Note: the PDK is modified. The flow below ran on IHP SG13G2 with a modified .lib file, in which the cells' delays, pin capacitances and power were randomly rescaled. The results are therefore not those of the original IHP SG13G2. The other PDK files (.lef, .gds, wire RC) are unchanged.

===== src/rtl/z88_blink_pkg.sv =====
// Shared definitions for the Blink RTC/timer block.
//   - I/O port addresses decoded by the timer
//   - TSTA / TMK bit positions
//   - default prescaler division (5 ms tick at 9.83 MHz)
package z88_blink_pkg;

    // I/O ports (ca[7:0]). TSTA (read) and TMK (write) share B5.
    localparam logic [7:0] PORT_TACK = 8'hB4;
    localparam logic [7:0] PORT_TMK  = 8'hB5;
    localparam logic [7:0] PORT_TSTA = 8'hB5;
    localparam logic [7:0] PORT_TIM0 = 8'hD0;
    localparam logic [7:0] PORT_TIM1 = 8'hD1;
    localparam logic [7:0] PORT_TIM2 = 8'hD2;
    localparam logic [7:0] PORT_TIM3 = 8'hD3;
    localparam logic [7:0] PORT_TIM4 = 8'hD4;

    // TSTA / TMK bit indices
    localparam int TSTA_TICK = 0;
    localparam int TSTA_SEC  = 1;
    localparam int TSTA_MIN  = 2;

    localparam int CLK_DIV_DEFAULT = 49152;

endpackage


===== src/rtl/z88_mod_counter.sv =====
// Modulo-MOD up counter with synchronous clear.
//   mck  : clock
//   rin  : asynchronous active-high reset
//   inc  : count enable
//   clr  : synchronous clear (dominates inc)
//   q    : current count, 0..MOD-1
//   wrap : combinational, high when this inc takes q from MOD-1 back to 0
module z88_mod_counter #(
    parameter int MOD = 2,
    parameter int W   = 1
) (
    input  logic         mck,
    input  logic         rin,
    input  logic         inc,
    input  logic         clr,
    output logic [W-1:0] q,
    output logic         wrap
);

    localparam logic [W-1:0] LAST = W'(MOD - 1);

    assign wrap = inc && (q == LAST);

    always_ff @(posedge mck or posedge rin) begin
        if (rin)
            q <= '0;
        else if (clr)
            q <= '0;
        else if (inc)
            q <= wrap ? '0 : q + 1'b1;
    end

endmodule


===== src/rtl/z88_rtc_timer.sv =====
// Blink real-time clock / timer.
// Prescaler -> tick counter (TIM0) -> second counter (TIM1) -> minute
// counter (TIM2..TIM4), with TSTA status, TMK interrupt mask and a
// coherent multi-byte read of the minute count via a TIM0-triggered snapshot.
//   mck     : master clock
//   rin     : asynchronous active-high reset
//   restim  : holds prescaler and counters at 0 while high
//   reg_wr  : single-cycle write strobe (addr/wdata valid)
//   reg_rd  : single-cycle read strobe (addr valid)
//   addr    : I/O port
//   wdata   : write data
//   rdata   : registered read data, held until the next decoded read
//   rd_hit  : 1-cycle pulse after a read of one of our ports
//   tsta    : status {min, sec, tick}
//   rtc_int : interrupt request, |(tsta & tmk)
module z88_rtc_timer
    import z88_blink_pkg::*;
#(
    parameter int CLK_DIV       = CLK_DIV_DEFAULT,
    parameter int TICKS_PER_SEC = 200,
    parameter int SECS_PER_MIN  = 60,
    parameter int MIN_W         = 21
) (
    input  logic       mck,
    input  logic       rin,
    input  logic       restim,
    input  logic       reg_wr,
    input  logic       reg_rd,
    input  logic [7:0] addr,
    input  logic [7:0] wdata,
    output logic [7:0] rdata,
    output logic       rd_hit,
    output logic [2:0] tsta,
    output logic       rtc_int
);

    localparam int PW  = (CLK_DIV > 1)       ? $clog2(CLK_DIV)       : 1;
    localparam int T0W = (TICKS_PER_SEC > 1) ? $clog2(TICKS_PER_SEC) : 1;
    localparam int T1W = (SECS_PER_MIN > 1)  ? $clog2(SECS_PER_MIN)  : 1;

    logic [PW-1:0]    presc_q_unused;
    logic             tick;
    logic [T0W-1:0]   tim0;
    logic             tim0_wrap;
    logic [T1W-1:0]   tim1;
    logic             tim1_wrap;
    logic [MIN_W-1:0] timm;
    logic [T1W-1:0]   sh_tim1;
    logic [MIN_W-1:0] sh_timm;
    logic [2:0]       tmk;
    logic [2:0]       tsta_set;
    logic [2:0]       tsta_clr;
    logic             rd_dec;
    logic [7:0]       rd_val;
    logic             unused_wdata;

    assign unused_wdata = ^wdata[7:3];

    // restim both freezes (inc=0) and zeroes (clr=1) the chain, so no wrap
    // and hence no status event can fire while it is held.
    z88_mod_counter #(.MOD(CLK_DIV), .W(PW)) u_presc (
        .mck (mck), .rin (rin), .inc (!restim), .clr (restim),
        .q   (presc_q_unused), .wrap (tick)
    );

    z88_mod_counter #(.MOD(TICKS_PER_SEC), .W(T0W)) u_tim0 (
        .mck (mck), .rin (rin), .inc (tick), .clr (restim),
        .q   (tim0), .wrap (tim0_wrap)
    );

    z88_mod_counter #(.MOD(SECS_PER_MIN), .W(T1W)) u_tim1 (
        .mck (mck), .rin (rin), .inc (tim0_wrap), .clr (restim),
        .q   (tim1), .wrap (tim1_wrap)
    );

    // Minute counter wraps silently at 2^MIN_W.
    always_ff @(posedge mck or posedge rin) begin
        if (rin)
            timm <= '0;
        else if (restim)
            timm <= '0;
        else if (tim1_wrap)
            timm <= timm + 1'b1;
    end

    always_comb begin
        tsta_set            = '0;
        tsta_set[TSTA_TICK] = tick;
        tsta_set[TSTA_SEC]  = tim0_wrap;
        tsta_set[TSTA_MIN]  = tim1_wrap;
        tsta_clr            = (reg_wr && addr == PORT_TACK) ? wdata[2:0] : 3'b000;
    end

    // Set is ORed in after the clear so a same-cycle acknowledge never
    // swallows a fresh event.
    always_ff @(posedge mck or posedge rin) begin
        if (rin) begin
            tsta <= '0;
            tmk  <= '0;
        end else begin
            tsta <= (tsta & ~tsta_clr) | tsta_set;
            if (reg_wr && addr == PORT_TMK)
                tmk <= wdata[2:0];
        end
    end

    assign rtc_int = |(tsta & tmk);

    always_comb begin
        rd_dec = 1'b1;
        rd_val = '0;
        case (addr)
            PORT_TSTA: rd_val = 8'(tsta);
            PORT_TIM0: rd_val = 8'(tim0);
            PORT_TIM1: rd_val = 8'(sh_tim1);
            PORT_TIM2: rd_val = sh_timm[7:0];
            PORT_TIM3: rd_val = 8'(sh_timm >> 8);
            PORT_TIM4: rd_val = 8'(sh_timm >> 16);
            default:   rd_dec = 1'b0;
        endcase
    end

    // Reading TIM0 freezes TIM1..TIM4 so the following byte reads all come
    // from the same instant, even if the counters carry in between.
    always_ff @(posedge mck or posedge rin) begin
        if (rin) begin
            rdata   <= '0;
            rd_hit  <= 1'b0;
            sh_tim1 <= '0;
            sh_timm <= '0;
        end else begin
            rd_hit <= reg_rd && rd_dec;
            if (reg_rd && rd_dec)
                rdata <= rd_val;
            if (reg_rd && addr == PORT_TIM0) begin
                sh_tim1 <= tim1;
                sh_timm <= timm;
            end
        end
    end

endmodule


===== config.mk =====
export PLATFORM = ihp-sg13g2
export DESIGN_NAME = z88_rtc_timer
export DESIGN_NICKNAME = d
export VERILOG_FILES = /design/src/rtl/z88_blink_pkg.sv /design/src/rtl/z88_mod_counter.sv /design/src/rtl/z88_rtc_timer.sv
export SDC_FILE = /design/constraint.sdc
export NUM_CORES = 1
export LEC_CHECK = 0
export ABC_AREA = 1
export BUFFER_PORTS_ARGS = -buffer_cell sg13g2_buf_2
export CORE_MARGIN = 20
export CORE_UTILIZATION = 50
export CTS_BUF_LIST = sg13g2_buf_2
export DETAILED_ROUTE_END_ITERATION = 8
export LIB_FILES = /design/modified/sg13g2_stdcell_typ_1p20V_25C.lib
export PLACE_DENSITY = 0.7
export SLEW_MARGIN = 20
export SYNTH_ARGS = -nofsm -noshare
export SYNTH_HDL_FRONTEND = slang
export SYNTH_SLANG_ARGS = --single-unit
export TNS_END_PERCENT = 10

===== constraint.sdc =====
create_clock -name mck -period 6.4 [get_ports mck]
set_input_delay 1.28 -clock mck [delete_from_list [all_inputs] [get_ports mck]]
set_output_delay 1.28 -clock mck [all_outputs]
set_load 0.01 [all_outputs]

===== ihp-sg13g2_excerpts/config.mk =====
# Excerpt of ihp-sg13g2/config.mk
# A value set with ?= is a default, which the design's own settings replace.
export DONT_USE_CELLS += \
sg13g2_lgcp_1 \
sg13g2_sighold \
sg13g2_slgcp_1 \
sg13g2_dfrbp_2
export IO_PLACER_V ?= Metal2
export IO_PLACER_H ?= Metal3
export CORE_MARGIN ?= 17.5
export PLACE_DENSITY ?= 0.65
export MIN_ROUTING_LAYER    ?= Metal2
export MAX_ROUTING_LAYER    ?= Metal5

===== ihp-sg13g2_excerpts/tech.lef =====
# Excerpt of ihp-sg13g2/lef/sg13g2_tech.lef
LAYER Metal2
  TYPE ROUTING ;
  DIRECTION VERTICAL ;
  PITCH 0.48 ;
  WIDTH 0.20 ;
END Metal2
LAYER Metal3
  TYPE ROUTING ;
  DIRECTION HORIZONTAL ;
  PITCH 0.42 ;
  WIDTH 0.20 ;
END Metal3
LAYER Metal4
  TYPE ROUTING ;
  DIRECTION VERTICAL ;
  PITCH 0.48 ;
  WIDTH 0.20 ;
END Metal4
LAYER Metal5
  TYPE ROUTING ;
  DIRECTION HORIZONTAL ;
  PITCH 0.42 ;
  WIDTH 0.20 ;
END Metal5
# Excerpt of ihp-sg13g2/lef/sg13g2_stdcell.lef
SITE CoreSite
  CLASS CORE ;
  SIZE 0.48 BY 3.78 ;
END CoreSite

===== ihp-sg13g2_excerpts/setRC.tcl =====
# Excerpt of ihp-sg13g2/setRC.tcl
# kohm/um and pF/um, for estimates until the routed wires are extracted.
set_layer_rc -layer Metal2 -resistance 2.53519E-03 -capacitance 1.69121E-04
set_layer_rc -layer Metal3 -resistance 1.54329E-03 -capacitance 1.82832E-04
set_layer_rc -layer Metal4 -resistance 6.31424E-04 -capacitance 1.66454E-04
set_layer_rc -layer Metal5 -resistance 6.84051E-04 -capacitance 8.57431E-05
set_wire_rc -signal -resistance 2.07259E-03 -capacitance 1.73072E-04
set_wire_rc -clock -resistance 2.48603E-03 -capacitance 1.44812E-04

===== ihp-sg13g2_excerpts/modified/cells.lib =====
/* modified .lib (not the original values) */
/* Excerpt of the modified library that the flow read. It holds, for a selection of cell families,
   the type with the most total area after synthesis (run 1). Some cells of the worst setup path
   after synthesis (run 1) are included. Delay tables are given for some arcs of that path, cut to
   the rows and columns near its slews and loads. Where several tables fit an arc's edges, the
   slowest sets its delay; tables that set no delay on this path are left out. Further tables are
   examples, with their first few index points only. Other cells, attributes and tables are omitted.
   */
/* /design/modified/sg13g2_stdcell_typ_1p20V_25C.lib (modified) */
library (sg13g2_stdcell_typ_1p20V_25C) {
  delay_model : table_lookup;
  capacitive_load_unit (1,pf);
  leakage_power_unit : "1pW";
  time_unit : "1ns";
  voltage_unit : "1V";
  nom_voltage : 1.2;
  power_lut_template (POWER_7x7ds1) {
    variable_1 : input_transition_time;
    variable_2 : total_output_net_capacitance;
  }
  lu_table_template (TIMING_DELAY_7x7ds1) {
    variable_1 : input_net_transition;
    variable_2 : total_output_net_capacitance;
  }
  power_lut_template (passive_POWER_7x1ds1) {
    variable_1 : input_transition_time;
  }
  cell (sg13g2_a21oi_1) {
    area : 9.072;
    cell_leakage_power : 91.5816;
    pin (Y) {
      direction : "output";
      function : "!((A1*A2)+B1)";
      timing () {
        related_pin : "B1";
        timing_sense : negative_unate;
        timing_type : combinational;
        when : "(A1 * !A2)";
        cell_rise (TIMING_DELAY_7x7ds1) {
          index_1 ("0.0186, 0.0966, 0.174");
          index_2 ("0.001, 0.0234, 0.039");
          values ( \
            "0.0292062, 0.117402, 0.177184", \
            "0.047173, 0.140659, 0.200604", \
            "0.0581214, 0.162837, 0.223407" \
          );
        }
      }
      internal_power () {
        related_pin : "B1";
        rise_power (POWER_7x7ds1) {
          index_1 ("0.0186, 0.0966");
          index_2 ("0.001, 0.0234, 0.039");
          values ( \
            "0.0029985, 0.00359676, 0.00354158", \
            "0.00291902, 0.00326401, 0.00332823" \
          );
        }
      }
    }
    pin (A1) {
      direction : "input";
      capacitance : 0.00367698;
    }
    pin (A2) {
      direction : "input";
      capacitance : 0.00372038;
    }
    pin (B1) {
      direction : "input";
      capacitance : 0.00351151;
    }
  }
  cell (sg13g2_and2_1) {
    area : 9.072;
    cell_leakage_power : 133.482;
    pin (X) {
      direction : "output";
      function : "(A*B)";
      timing () {
        related_pin : "A";
        timing_sense : positive_unate;
        timing_type : combinational;
        cell_rise (TIMING_DELAY_7x7ds1) {
          index_1 ("0.0966, 0.174");
          index_2 ("0.001, 0.0234, 0.039");
          values ( \
            "0.0620469, 0.105994, 0.133479", \
            "0.0753549, 0.119823, 0.14745" \
          );
        }
      }
    }
    pin (A) {
      direction : "input";
      capacitance : 0.00249171;
    }
    pin (B) {
      direction : "input";
      capacitance : 0.0024854;
    }
  }
  cell (sg13g2_buf_1) {
    area : 7.2576;
    cell_leakage_power : 60.6744;
    pin (X) {
      direction : "output";
      function : "A";
    }
    pin (A) {
      direction : "input";
      capacitance : 0.00310084;
    }
  }
  cell (sg13g2_buf_2) {
    area : 9.072;
    pin (X) {
      direction : "output";
      function : "A";
      timing () {
        related_pin : "A";
        timing_sense : positive_unate;
        timing_type : combinational;
        cell_rise (TIMING_DELAY_7x7ds1) {
          index_1 ("0.0186, 0.0966");
          index_2 ("0.001, 0.0468");
          values ( \
            "0.0555076, 0.12494", \
            "0.0925733, 0.163076" \
          );
        }
      }
    }
    pin (A) {
      direction : "input";
      capacitance : 0.00358839;
    }
  }
  cell (sg13g2_dfrbpq_1) {
    area : 48.9888;
    cell_leakage_power : 301.204;
    pin (Q) {
      direction : "output";
      function : "IQ";
      timing () {
        related_pin : "CLK";
        timing_sense : non_unate;
        timing_type : rising_edge;
        cell_rise (TIMING_DELAY_7x7ds1) {
          index_1 ("0.0186, 0.0966, 0.174");
          index_2 ("0.001, 0.0234");
          values ( \
            "0.112545, 0.15952", \
            "0.139596, 0.186985", \
            "0.158077, 0.20538" \
          );
        }
      }
    }
    pin (CLK) {
      direction : "input";
      capacitance : 0.00404373;
      internal_power () {
        rise_power (passive_POWER_7x1ds1) {
          index_1 ("0.0186, 0.0966, 0.174");
          values ( \
            "0.0122619, 0.0118332, 0.0118625" \
          );
        }
      }
    }
    pin (D) {
      direction : "input";
      capacitance : 0.00207265;
    }
    pin (RESET_B) {
      direction : "input";
      capacitance : 0.00742652;
    }
    ff (IQ,IQN) {
      clear : "RESET_B'";
      clocked_on : "CLK";
      next_state : "D";
    }
  }
  cell (sg13g2_inv_1) {
    area : 5.4432;
    cell_leakage_power : 59.223;
    pin (Y) {
      direction : "output";
      function : "!(A)";
      timing () {
        related_pin : "A";
        timing_sense : negative_unate;
        timing_type : combinational;
        cell_rise (TIMING_DELAY_7x7ds1) {
          index_1 ("0.0186, 0.0966, 0.174");
          index_2 ("0.001, 0.0234");
          values ( \
            "0.0180969, 0.0747093", \
            "0.0350534, 0.112094", \
            "0.0435242, 0.141706" \
          );
        }
      }
    }
    pin (A) {
      direction : "input";
      capacitance : 0.00398576;
    }
  }
  cell (sg13g2_mux2_1) {
    area : 18.144;
    cell_leakage_power : 128.096;
    pin (X) {
      direction : "output";
      function : "(!S*A0)+(S*A1)";
      timing () {
        related_pin : "A0";
        timing_sense : positive_unate;
        timing_type : combinational;
        cell_rise (TIMING_DELAY_7x7ds1) {
          index_1 ("0.0186, 0.0966, 0.174");
          index_2 ("0.001, 0.0234, 0.039");
          values ( \
            "0.0730967, 0.138437, 0.179507", \
            "0.105955, 0.171603, 0.212762", \
            "0.128315, 0.194789, 0.236081" \
          );
        }
      }
    }
    pin (A0) {
      direction : "input";
      capacitance : 0.00316983;
    }
    pin (A1) {
      direction : "input";
      capacitance : 0.00328846;
    }
    pin (S) {
      direction : "input";
      capacitance : 0.00575735;
    }
  }
  cell (sg13g2_nand2_1) {
    area : 7.2576;
    cell_leakage_power : 53.6221;
    pin (Y) {
      direction : "output";
      function : "!(A*B)";
      internal_power () {
        related_pin : "B";
        rise_power (POWER_7x7ds1) {
          index_1 ("0.0186, 0.0966, 0.174");
          index_2 ("0.001, 0.0234, 0.039");
          values ( \
            "0.00197569, 0.00212513, 0.00210013", \
            "0.00182118, 0.00198725, 0.00199251", \
            "0.00193902, 0.00192479, 0.00196238" \
          );
        }
      }
    }
    pin (A) {
      direction : "input";
      capacitance : 0.00406916;
    }
    pin (B) {
      direction : "input";
      capacitance : 0.00419915;
    }
  }
  cell (sg13g2_nand4_1) {
    area : 10.8864;
    pin (Y) {
      direction : "output";
      function : "!(A*B*C*D)";
      timing () {
        related_pin : "A";
        timing_sense : negative_unate;
        timing_type : combinational;
        cell_fall (TIMING_DELAY_7x7ds1) {
          index_1 ("0.0186, 0.0966");
          index_2 ("0.001, 0.0234, 0.039");
          values ( \
            "0.0502851, 0.207865, 0.315669", \
            "0.0732897, 0.237161, 0.345369" \
          );
        }
      }
    }
    pin (A) {
      direction : "input";
      capacitance : 0.00404815;
    }
    pin (B) {
      direction : "input";
      capacitance : 0.00424458;
    }
    pin (C) {
      direction : "input";
      capacitance : 0.00427099;
    }
    pin (D) {
      direction : "input";
      capacitance : 0.00422907;
    }
  }
  cell (sg13g2_nor2_1) {
    area : 7.2576;
    cell_leakage_power : 50.5833;
    pin (Y) {
      direction : "output";
      function : "!(A+B)";
      timing () {
        related_pin : "B";
        timing_sense : negative_unate;
        timing_type : combinational;
        cell_fall (TIMING_DELAY_7x7ds1) {
          index_1 ("0.0966, 0.174, 0.3294");
          index_2 ("0.001, 0.0234");
          values ( \
            "0.0462203, 0.128166", \
            "0.0583617, 0.164948", \
            "0.07369, 0.219948" \
          );
        }
      }
    }
    pin (A) {
      direction : "input";
      capacitance : 0.0031319;
    }
    pin (B) {
      direction : "input";
      capacitance : 0.00300663;
    }
  }
  cell (sg13g2_o21ai_1) {
    area : 9.072;
    cell_leakage_power : 130.439;
    pin (Y) {
      direction : "output";
      function : "!((A1+A2)*B1)";
      timing () {
        related_pin : "A1";
        timing_sense : negative_unate;
        timing_type : combinational;
        cell_rise (TIMING_DELAY_7x7ds1) {
          index_1 ("0.0186, 0.0966, 0.174");
          index_2 ("0.001, 0.0234, 0.039");
          values ( \
            "0.0528048, 0.176665, 0.261477", \
            "0.0753252, 0.202265, 0.287301", \
            "0.0899684, 0.224174, 0.309521" \
          );
        }
      }
    }
    pin (A1) {
      direction : "input";
      capacitance : 0.00424815;
    }
    pin (A2) {
      direction : "input";
      capacitance : 0.00420916;
    }
    pin (B1) {
      direction : "input";
      capacitance : 0.00404413;
    }
  }
  cell (sg13g2_or4_1) {
    area : 14.5152;
    cell_leakage_power : 62.0545;
    pin (X) {
      direction : "output";
      function : "(A+B+C+D)";
      timing () {
        related_pin : "A";
        timing_sense : positive_unate;
        timing_type : combinational;
        cell_rise (TIMING_DELAY_7x7ds1) {
          index_1 ("0.0186, 0.0966, 0.174");
          index_2 ("0.001, 0.0234");
          values ( \
            "0.039179, 0.0795708", \
            "0.0641654, 0.104468", \
            "0.0814314, 0.122451" \
          );
        }
      }
    }
    pin (A) {
      direction : "input";
      capacitance : 0.00331245;
    }
    pin (B) {
      direction : "input";
      capacitance : 0.00319635;
    }
    pin (C) {
      direction : "input";
      capacitance : 0.00315442;
    }
    pin (D) {
      direction : "input";
      capacitance : 0.00304933;
    }
  }
  cell (sg13g2_xnor2_1) {
    area : 14.5152;
    cell_leakage_power : 122.703;
    pin (Y) {
      direction : "output";
      function : "!(A^B)";
      timing () {
        related_pin : "A";
        timing_sense : non_unate;
        timing_type : combinational;
        cell_rise (TIMING_DELAY_7x7ds1) {
          index_1 ("0.0186, 0.0966, 0.174");
          index_2 ("0.001, 0.0234, 0.039");
          values ( \
            "0.0478686, 0.164045, 0.243185", \
            "0.0721053, 0.192353, 0.271814", \
            "0.0871615, 0.216803, 0.29695" \
          );
        }
      }
    }
    pin (A) {
      direction : "input";
      capacitance : 0.00770185;
    }
    pin (B) {
      direction : "input";
      capacitance : 0.00697098;
    }
  }
}

The following results are with the modified .lib, not the original.
* Use of the excerpt's cells after synthesis (run 1) *
instances and area
  cell type         number  area of all instances (sq um)
  dfrbpq_1          93      4556.0
  a21oi_1           73      662.3
  nand2_1           61      442.7
  nor2_1            56      406.4
  inv_1             73      397.4
  o21ai_1           34      308.4
  or4_1             10      145.2
  buf_1             18      130.6
  xnor2_1           9       130.6
  and2_1            9       81.6
  nand4_1           4       43.5
  buf_2             4       36.3
  mux2_1            2       36.3
  other types (16)  83      908.6
  total             529     8285.9

* Slew, load and delay along the worst setup path after synthesis (run 1) *
OpenSTA, ideal clock, no wires.

start of the path
  path type = input port to flip-flop
  arrival at the input port = 1.2800 ns

arcs
  cell type  timing arc  edge in and out  input slew (ns)  load capacitance (pF)  arc delay (ns)  output arrival (ns)
  inv_1      A -> Y      fall -> rise     0.0000           0.0072                 0.0284          1.3084
  nand4_1    A -> Y      rise -> fall     0.0295           0.0058                 0.0878          1.3961
  nor3_1     C -> Y      fall -> rise     0.0902           0.0041                 0.1133          1.5094
  inv_1      A -> Y      rise -> fall     0.1073           0.0157                 0.0831          1.5925
  nor3_1     C -> Y      fall -> rise     0.0609           0.0031                 0.0941          1.6866
  buf_1      A -> X      rise -> rise     0.0912           0.0335                 0.1735          1.8601
  and2_1     A -> X      rise -> rise     0.1433           0.0036                 0.0753          1.9354
  buf_2      A -> X      rise -> rise     0.0209           0.0273                 0.0965          2.0320
  buf_1      A -> X      rise -> rise     0.0656           0.0343                 0.1645          2.1965
  nor2_1     B -> Y      rise -> fall     0.1463           0.0034                 0.0646          2.2611
  a21oi_1    B1 -> Y     fall -> rise     0.0443           0.0021                 0.0394          2.3005

at the end point
  data arrival time = 2.3005 ns
  data required time = 6.3131 ns
  slack = 4.0126 ns

The following results are with the modified .lib, not the original.
==> impl_metrics.toml, run 1 <==
[outcome]
outcome = "finished with violations"
violations = "max-fanout violations"

[pwr]
clockPowerShare_pct = 17.2
power_frac_comb_pct = 5.1
pwr-share-seq_pct = 77.7
power.leakage_nw = 398
p_per_area_nw_per_um2 = 134
power.internal_mw = 0.973
p_sw_share_pct = 17.0
peakVddDrop_mv = 0.947
p_switching_mw = 0.199

[yosys]
synth_top_area_share_pct = 55.0
syn_area_per_cell_sq_um = 15.7
yosysSeqAreaShare_pct = 55.0
synthCells = 529
synth-seq-cells = 93
synth.largest_area_cell = "dfrbpq_1"
yosys.cell_types.count = 29
synthesis.area_sq_um = 8290
ys_warn_count = 1
synth.area.top_cells = "dfrbpq_1 55%, a21oi_1 8.0%, nand2_1 5.3%"
syn_nets = 550

[floorplanning]
die_w_microns = 169
start_util_pct = 51.8
core_sq_um = 16000
die-area_sq_um = 28500
core.rowCount = 33
n_tap_cell = 0
dieHeight_microns = 169
io_pins = 34

[critical_path]
critPathMaxFanout = 7
rrSetupSlack_ps = 4650
r2r_start = "u_presc.q[0]$_DFF_PP0_"
start_kind = "primary input"
r2r-end = "timm[7]$_DFFE_PP0P_"
r2r_cells = 13
crit_type = "in2reg"
worstSetupEndpointType = "register"
cp_data_required_time_ps = 6690
startpoint = "addr[5]"
worstPathArrival_ps = 2680

[timing]
finalHoldViolCount = 0
drv_fanout = 1
fin_crit_ps = 2380
clock_skew_ps = 11.6
tns_ps = 0
rsz0062_at_grt = "false"
max_freq_mhz = 420
tightest_slew_ps = 629
setup_viol = 0
drv_slew = 0
finalCritPeriodShare_pct = 37.2
max-slew-margin-rel_pct = 74.9
whs_ps = 221

[clocking]
clockBufferDepth = 2
clkSinkCount = 93
clk_latency_ps = 380
cts_max_level = 4
cts_made_buffers = 17
cts_root_buf = "buf_2"
cts_setup_buffers = 0
cts-resized-gates = 0
path_clk_slew_ps = 80
hold_buffers = 0
cts_tree = "done"

[cells_and_area]
antenna_cells = 0
final_nets = 608
final_util_pct = 54.8
mostFrequentLayoutCells = "93 x dfrbpq_1, 76 x inv_1, 73 x a21oi_1, 61 x nand2_1, 56 x nor2_1"
stdcell_count = 588
final_common_cell = "dfrbpq_1"
syn_to_final_growth_pct = 5.74
drive_above_1_share_pct = 8.33

[placed_design]
gp_congestion = 0.512
place_inst = 568
post-dp-hpwl_microns = 10300
port_buffers = 28

[drt]
drtIter0Drc = 167
drt-wirelength-per-cell_microns = 22.4
antenna_left = 0
num_vias = 3638
drc_errors = 0
wl_microns = 13200
routed_via_density = 6.19
drt-pass1-iter-count = 4

[global_route]
track_usage_pct = 6.61
grt_overflow_total = 0
grt_pass1_wl_microns = 22300
grt_max_degree = 17
grt_pass1_vias = 3896
antenna_found_initial = 0

[worst_hold_path]
min_delay_path_depth = 1
min-delay-start = "u_presc.q[0]$_DFF_PP0_"
min_to = "u_presc.q[0]$_DFF_PP0_"
hold_class = "reg2reg"

[run]
cap_violations = 0
## per-layer routing
layer | track usage, % | wire length [microns] | vias up
Metal1 | - | - | 1933
Metal3 | 10.9 | 6130 | 37
Metal5 | 0 | 5 | -
Metal4 | 0 | 205 | 2
Metal2 | 16.2 | 6840 | 1666
## how the worst max path moves through the flow
stage                                   endpoint  slack [ps]  depth (start not counted)
after floorplan                 rd_hit$_DFF_PP0_        3020                          1
after global placement         tsta[1]$_DFF_PP0_        3680                          6
after detailed placement  sh_tim1[5]$_DFFE_PP0P_        3640                         11
after CTS                 sh_tim1[5]$_DFFE_PP0P_        4030                         11
after global routing      sh_tim1[5]$_DFFE_PP0P_        3950                         11
final                     sh_tim1[5]$_DFFE_PP0P_        4020                         11
## stage by stage
step           area, sq um  setup WS [ps]  total power, mW
2_1_floorplan         8290           3020            0.969
3_3_place_gp          8590           3680            0.991
3_5_place_dp          8590           3640            0.993
4_1_cts               8760           4030             1.18
5_1_grt               8760           3950             1.20
6_report              8760           4020             1.17
## worst max-delay path, stage by stage
cell,delay [ps]
buf_2,60
inv_1,40
nand4_1,110
nor3_1,140
inv_1,110
nor3_1,140
and2_1,110
buf_1,150
buf_1,180
buf_1,190
mux2_1,180
## sequential cells by signal, summed over array words and instances, names as in the netlist
signal     count
tmk            3
u_presc.q     16
sh_timm       21
u_tim0.q       8
timm          21
rd_hit         1
tsta           3
rdata          8
sh_tim1        6
u_tim1.q       6
## cell families after synthesis
group | synth area share [%]
AOI/OAI and AO/OA | 16.0
xor gates and xnor gates | 1.58
buffers and inverters | 7.34
DFF | 55.0
muxes | 0.438
and+or+nand+nor | 19.6
## synthesized netlist by cell type
master    count
buf_2         4
and3_1        5
nor2_1       56
xnor2_1       9
a221oi_1      6
nor4_1        2
or4_1        10
or2_1         6
o21ai_1      34
nand2_1      61
or3_1         2
nand3b_1      2
inv_1        73
buf_4         3
and2_1        9
a21oi_1      73
nand3_1      12
a22oi_1      12
nand4_1       4
a21o_1       11
buf_1        18
nor2b_1       3
nand2b_1      7
mux2_1        2
nand2_2       1
and3_2        1
nor2_2        2
dfrbpq_1     93
nor3_1        8
## final cells by class
cell class,instances,area (sq um)
Multi-Input combinational cell,338,3120
Clock inverter,3,16.3
Inverter,73,397
Sequential cell,93,4560
Timing Repair Buffer,64,515
Clock buffer,17,154
Fill cell,910,7220
## power groups by stage
stage               registers, mW  clock network [mW]  logic [mW]
floorplan                   0.936                   0      0.0328
global placement            0.932                   0      0.0593
detailed placement          0.932                   0      0.0609
CTS                         0.910               0.205      0.0613
global route                0.910               0.225      0.0675
finish                      0.910               0.202      0.0600
(Power assumes the default switching activity.)
==> run 2, diff against run 1 <==
PLACE_DENSITY = 0.73   (was 0.7)
clock period = 2.05 ns   (was 6.4 ns; I/O delays follow)
The following results are with the modified .lib, not the original.
==> impl_metrics.toml, run 2 (synthesis gave the netlist of run 1 again) <==
[cells_and_area]
final_nets = 614
antenna_cells = 0
drive_above_1_share_pct = 8.75
fillers = 896
final_common_cell = "dfrbpq_1"
largestRegisters = "sh_timm: 21 flops, timm: 21 flops, u_presc.q: 16 flops"
mostFrequentLayoutCells = "93 x dfrbpq_1, 75 x inv_1, 73 x a21oi_1, 61 x nand2_1, 56 x nor2_1"
syn_to_final_growth_pct = 6.33

[timing]
rsz0062_at_grt = "false"
tns_ps = 0
tightest_slew_ps = 464
drv_fanout = 1
drv_slew = 0
max-slew-margin-rel_pct = 81.5
fin_crit_ps = 1540
finalCritPeriodShare_pct = 75.3
finalHoldViolCount = 0
setup_viol = 0
max_freq_mhz = 648
clock_skew_ps = 10.2

[floorplanning]
io_pins = 34
n_tap_cell = 0
die-area_sq_um = 28500
core_sq_um = 16000
dieHeight_microns = 169
start_util_pct = 51.8
die_w_microns = 169
core.rowCount = 33

[critical_path]
worstSetupEndpointType = "register"
worstPathCellList = "nand2_1 -> nor2_1 -> nand4_1 -> or4_1 -> buf_2 -> buf_1 -> or2_1 -> nand2_1 -> a21oi_1"
worstPathArrival_ps = 1830
cp_slowest_cell = "nand4_1"
path_buf_inv = 2
crit_family = "simple AND/OR/NAND/NOR gates"
crit_top_cell = "nand2_1"
start_kind = "register"
critPathMaxFanout = 8
crit_type = "reg2reg"
max_stage_delay_ps = 280
cp_data_required_time_ps = 2340

[drt]
drc_errors = 0
drt-pass1-iter-count = 4
antenna_left = 0
wl_microns = 13400
drt-wirelength-per-cell_microns = 22.5
drtIter0Drc = 123
routed_via_density = 6.20
num_vias = 3683

[pwr]
p_sw_share_pct = 16.8
p_total_mw = 3.65
clockPowerShare_pct = 17.0
power.internal_mw = 3.04
power_frac_comb_pct = 5.1
peakVddDrop_mv = 5.07
p_per_area_nw_per_um2 = 415
power.leakage_nw = 396
p_switching_mw = 0.614
pwr-share-seq_pct = 77.9

[global_route]
track_usage_pct = 6.65
grt_overflow_total = 0
grt_pass1_vias = 3824
antenna_found_initial = 0
grt_max_degree = 17
grt_pass1_wl_microns = 22400

[outcome]
violations = "max-fanout violations"
outcome = "finished with violations"

[placed_design]
gp_congestion = 0.520
port_buffers = 28
post-dp-hpwl_microns = 10500

[clocking]
path_clk_slew_ps = 90
cts_tree = "done"
clkSinkCount = 93
hold_buffers = 0
clockBufferDepth = 2
cts-resized-gates = 0
cts_max_level = 4
clk_latency_ps = 370
cts_made_buffers = 17
cts_setup_buffers = 0
cts_root_buf = "buf_2"

[run]
cap_violations = 0

[worst_hold_path]
hold_class = "in2reg"
[run 2: area by class of cell]
cell class	count	area, sq um	share of cell area [%]
clock buffers	17	154	1.75
repair buffers	70	562	6.38
flip-flops and latches	93	4560	51.7
inverters	73	399	4.53
multi-input cells	338	3120	35.4
clock inverters	3	16.3	0.185
[run 2: path summary, 6_finish.rpt]
check	startpoint	to	slack, ps	cells after the start
setup / recovery	u_tim0.q[1]$_DFFE_PP0P_	timm[8]$_DFFE_PP0P_	510	9
hold / removal	wdata[2]	tmk[2]$_DFFE_PP0P_	200	3
setup reg to reg	u_tim0.q[1]$_DFFE_PP0P_	timm[8]$_DFFE_PP0P_	510	9
hold reg to reg	u_presc.q[0]$_DFF_PP0_	u_presc.q[0]$_DFF_PP0_	230	1
max in group asynchronous	rin	sh_tim1[4]$_DFFE_PP0P_	1200	4
min in group asynchronous	rin	timm[16]$_DFFE_PP0P_	300	2
[run 2: layer usage]
metal / up-vias / global-route usage [%] / routed length [microns]
Metal1: 1944 / - / -
Metal2: 1671 / 16.0 / 6770
Metal3: 66 / 11.2 / 6220
Metal4: 2 / 0 / 354
Metal5: - / 0 / 15
[run 2: tightest hold or removal path, cell delays in order]
cell and delay, ps:
buf_2 60, inv_1 40, a21oi_1 40
[run 2: power groups by stage]
stage / combinational, mW / sequential, mW / clock [mW]
after floorplan: 0.102 / 2.91 / 0
after global placement: 0.184 / 2.91 / 0
after detailed placement: 0.190 / 2.91 / 0
after CTS: 0.191 / 2.84 / 0.634
after global routing: 0.210 / 2.84 / 0.691
final: 0.188 / 2.85 / 0.621
[run 2: stage by stage]
step	setup WS, ps	instances	hold WS (ps)	instance area, sq um	utilization (%)
2_1_floorplan	499	529	192	8290	-
3_3_place_gp	415	574	203	8640	54.0
3_5_place_dp	348	574	211	8640	54.0
4_1_cts	504	594	191	8810	55.1
5_1_grt	364	594	156	8810	55.1
6_report	507	594	204	8810	55.1
==> run 3, diff against run 2 <==
PLACE_DENSITY = 0.7   (was 0.73)
clock period = 1.58 ns   (was 2.05 ns; I/O delays follow)
The following results are with the modified .lib, not the original.
==> impl_metrics.toml, run 3 (synthesis gave the netlist of run 1 again) <==
[timing]
whs_ps = 99.1
clock_skew_ps = 6.48
rsz0062_at_grt = "false"
tightest_slew_ps = 303
finalHoldViolCount = 0
max_freq_mhz = 697
setup_viol = 0
fin_crit_ps = 1440
max-slew-margin-rel_pct = 87.9
finalCritPeriodShare_pct = 90.8
drv_fanout = 1
tns_ps = 0
drv_slew = 0

[run]
cap_violations = 0

[cells_and_area]
largestRegisters = "sh_timm: 21 flops, timm: 21 flops, u_presc.q: 16 flops"
final_area_sq_um = 8870
final_nets = 621
antenna_cells = 0
syn_to_final_growth_pct = 7.07
drive_above_1_share_pct = 9.65
stdcell_count = 601
final_common_cell = "dfrbpq_1"
mostFrequentLayoutCells = "93 x dfrbpq_1, 75 x inv_1, 73 x a21oi_1, 61 x nand2_1, 56 x nor2_1"

[placed_design]
place_inst = 581
port_buffers = 28
placed_cell_area_sq_um = 8700
post-dp-hpwl_microns = 10500
gp_congestion = 0.507

[clocking]
cts_tree = "done"
clk_latency_ps = 380
path_clk_slew_ps = 80
clkSinkCount = 93
cts_max_level = 4
clockBufferDepth = 2
cts_made_buffers = 17
hold_buffers = 0
cts_root_buf = "buf_2"
cts-resized-gates = 0
cts_setup_buffers = 0

[drt]
drtIter0Drc = 211
num_vias = 3683
drt-pass1-iter-count = 4
drt-wirelength-per-cell_microns = 22.4
antenna_left = 0
wl_microns = 13400
drc_errors = 0
routed_via_density = 6.13

[worst_hold_path]
min_delay_path_depth = 3
hold_class = "in2reg"

[outcome]
violations = "max-fanout violations"
outcome = "finished with violations"

[floorplanning]
io_pins = 34
n_tap_cell = 0
core.rowCount = 33
die_w_microns = 169
core_sq_um = 16000
die-area_sq_um = 28500
start_util_pct = 51.8
dieHeight_microns = 169

[critical_path]
r2r_cells = 10
critPathMaxFanout = 7
start_kind = "register"
rrSetupSlack_ps = 140
crit_type = "reg2reg"
worstSetupEndpointType = "register"
cp_data_required_time_ps = 1870
worstPathArrival_ps = 1720

[global_route]
grt_overflow_total = 0
grt_pass1_wl_microns = 22300
antenna_found_initial = 0
grt_max_degree = 17
track_usage_pct = 6.75
grt_pass1_vias = 3730

[pwr]
peakVddDrop_mv = 5.97
p_total_mw = 4.76
p_per_area_nw_per_um2 = 537
power.leakage_nw = 395
-- run 3: per-layer routing --
metal   up-vias  wire length [microns]  track usage, %
Metal3       59                   6330            11.0
Metal4        0                    283           0.129
Metal1     1967                      -               -
Metal2     1657                   6830            16.6
Metal5        -                      0               0
-- run 3: worst paths after layout --
| check | end | start |
|---|---|---|
| worst max-delay path | timm[19]$_DFFE_PP0P_ | u_presc.q[0]$_DFF_PP0_ |
| worst min-delay path | tmk[0]$_DFFE_PP0P_ | wdata[0] |
| worst max register to register | timm[19]$_DFFE_PP0P_ | u_presc.q[0]$_DFF_PP0_ |
| worst min register to register | u_presc.q[0]$_DFF_PP0_ | u_presc.q[0]$_DFF_PP0_ |
| max in group asynchronous | u_tim0.q[2]$_DFFE_PP0P_ | rin |
| min in group asynchronous | sh_timm[18]$_DFFE_PP0P_ | rin |
-- run 3: cell type report --
cell class | instances | area [sq um]
Multi-Input combinational cell | 338 | 3120
Clock inverter | 3 | 16.3
Inverter | 73 | 399
Fill cell | 889 | 7110
Sequential cell | 93 | 4560
Clock buffer | 17 | 154
Timing Repair Buffer | 77 | 624
-- run 3: through the flow --
step / setup slack (ps) / utilization (%)
final: 145 / 55.5
after global placement: 118 / 54.4
after CTS: 126 / 55.5
after floorplan: 123 / -
after global routing: 21.1 / 55.5
after detailed placement: 106 / 54.4
-- run 3: power breakdown --
group / internal, mW / switching [mW]
clock: 0.207 / 0.621
sequential: 3.64 / 0.0467
combinational: 0.0938 / 0.152
total: 3.94 / 0.819
-- run 3: worst max-delay path: stages, from the launching register on --
cell and delay [ps]:
dfrbpq_1 170, and3_2 100, nand2_2 50, or4_1 130, or4_1 140, or4_1 130, or4_1 120, or4_1 170
and2_1 110, buf_1 140, o21ai_1 80
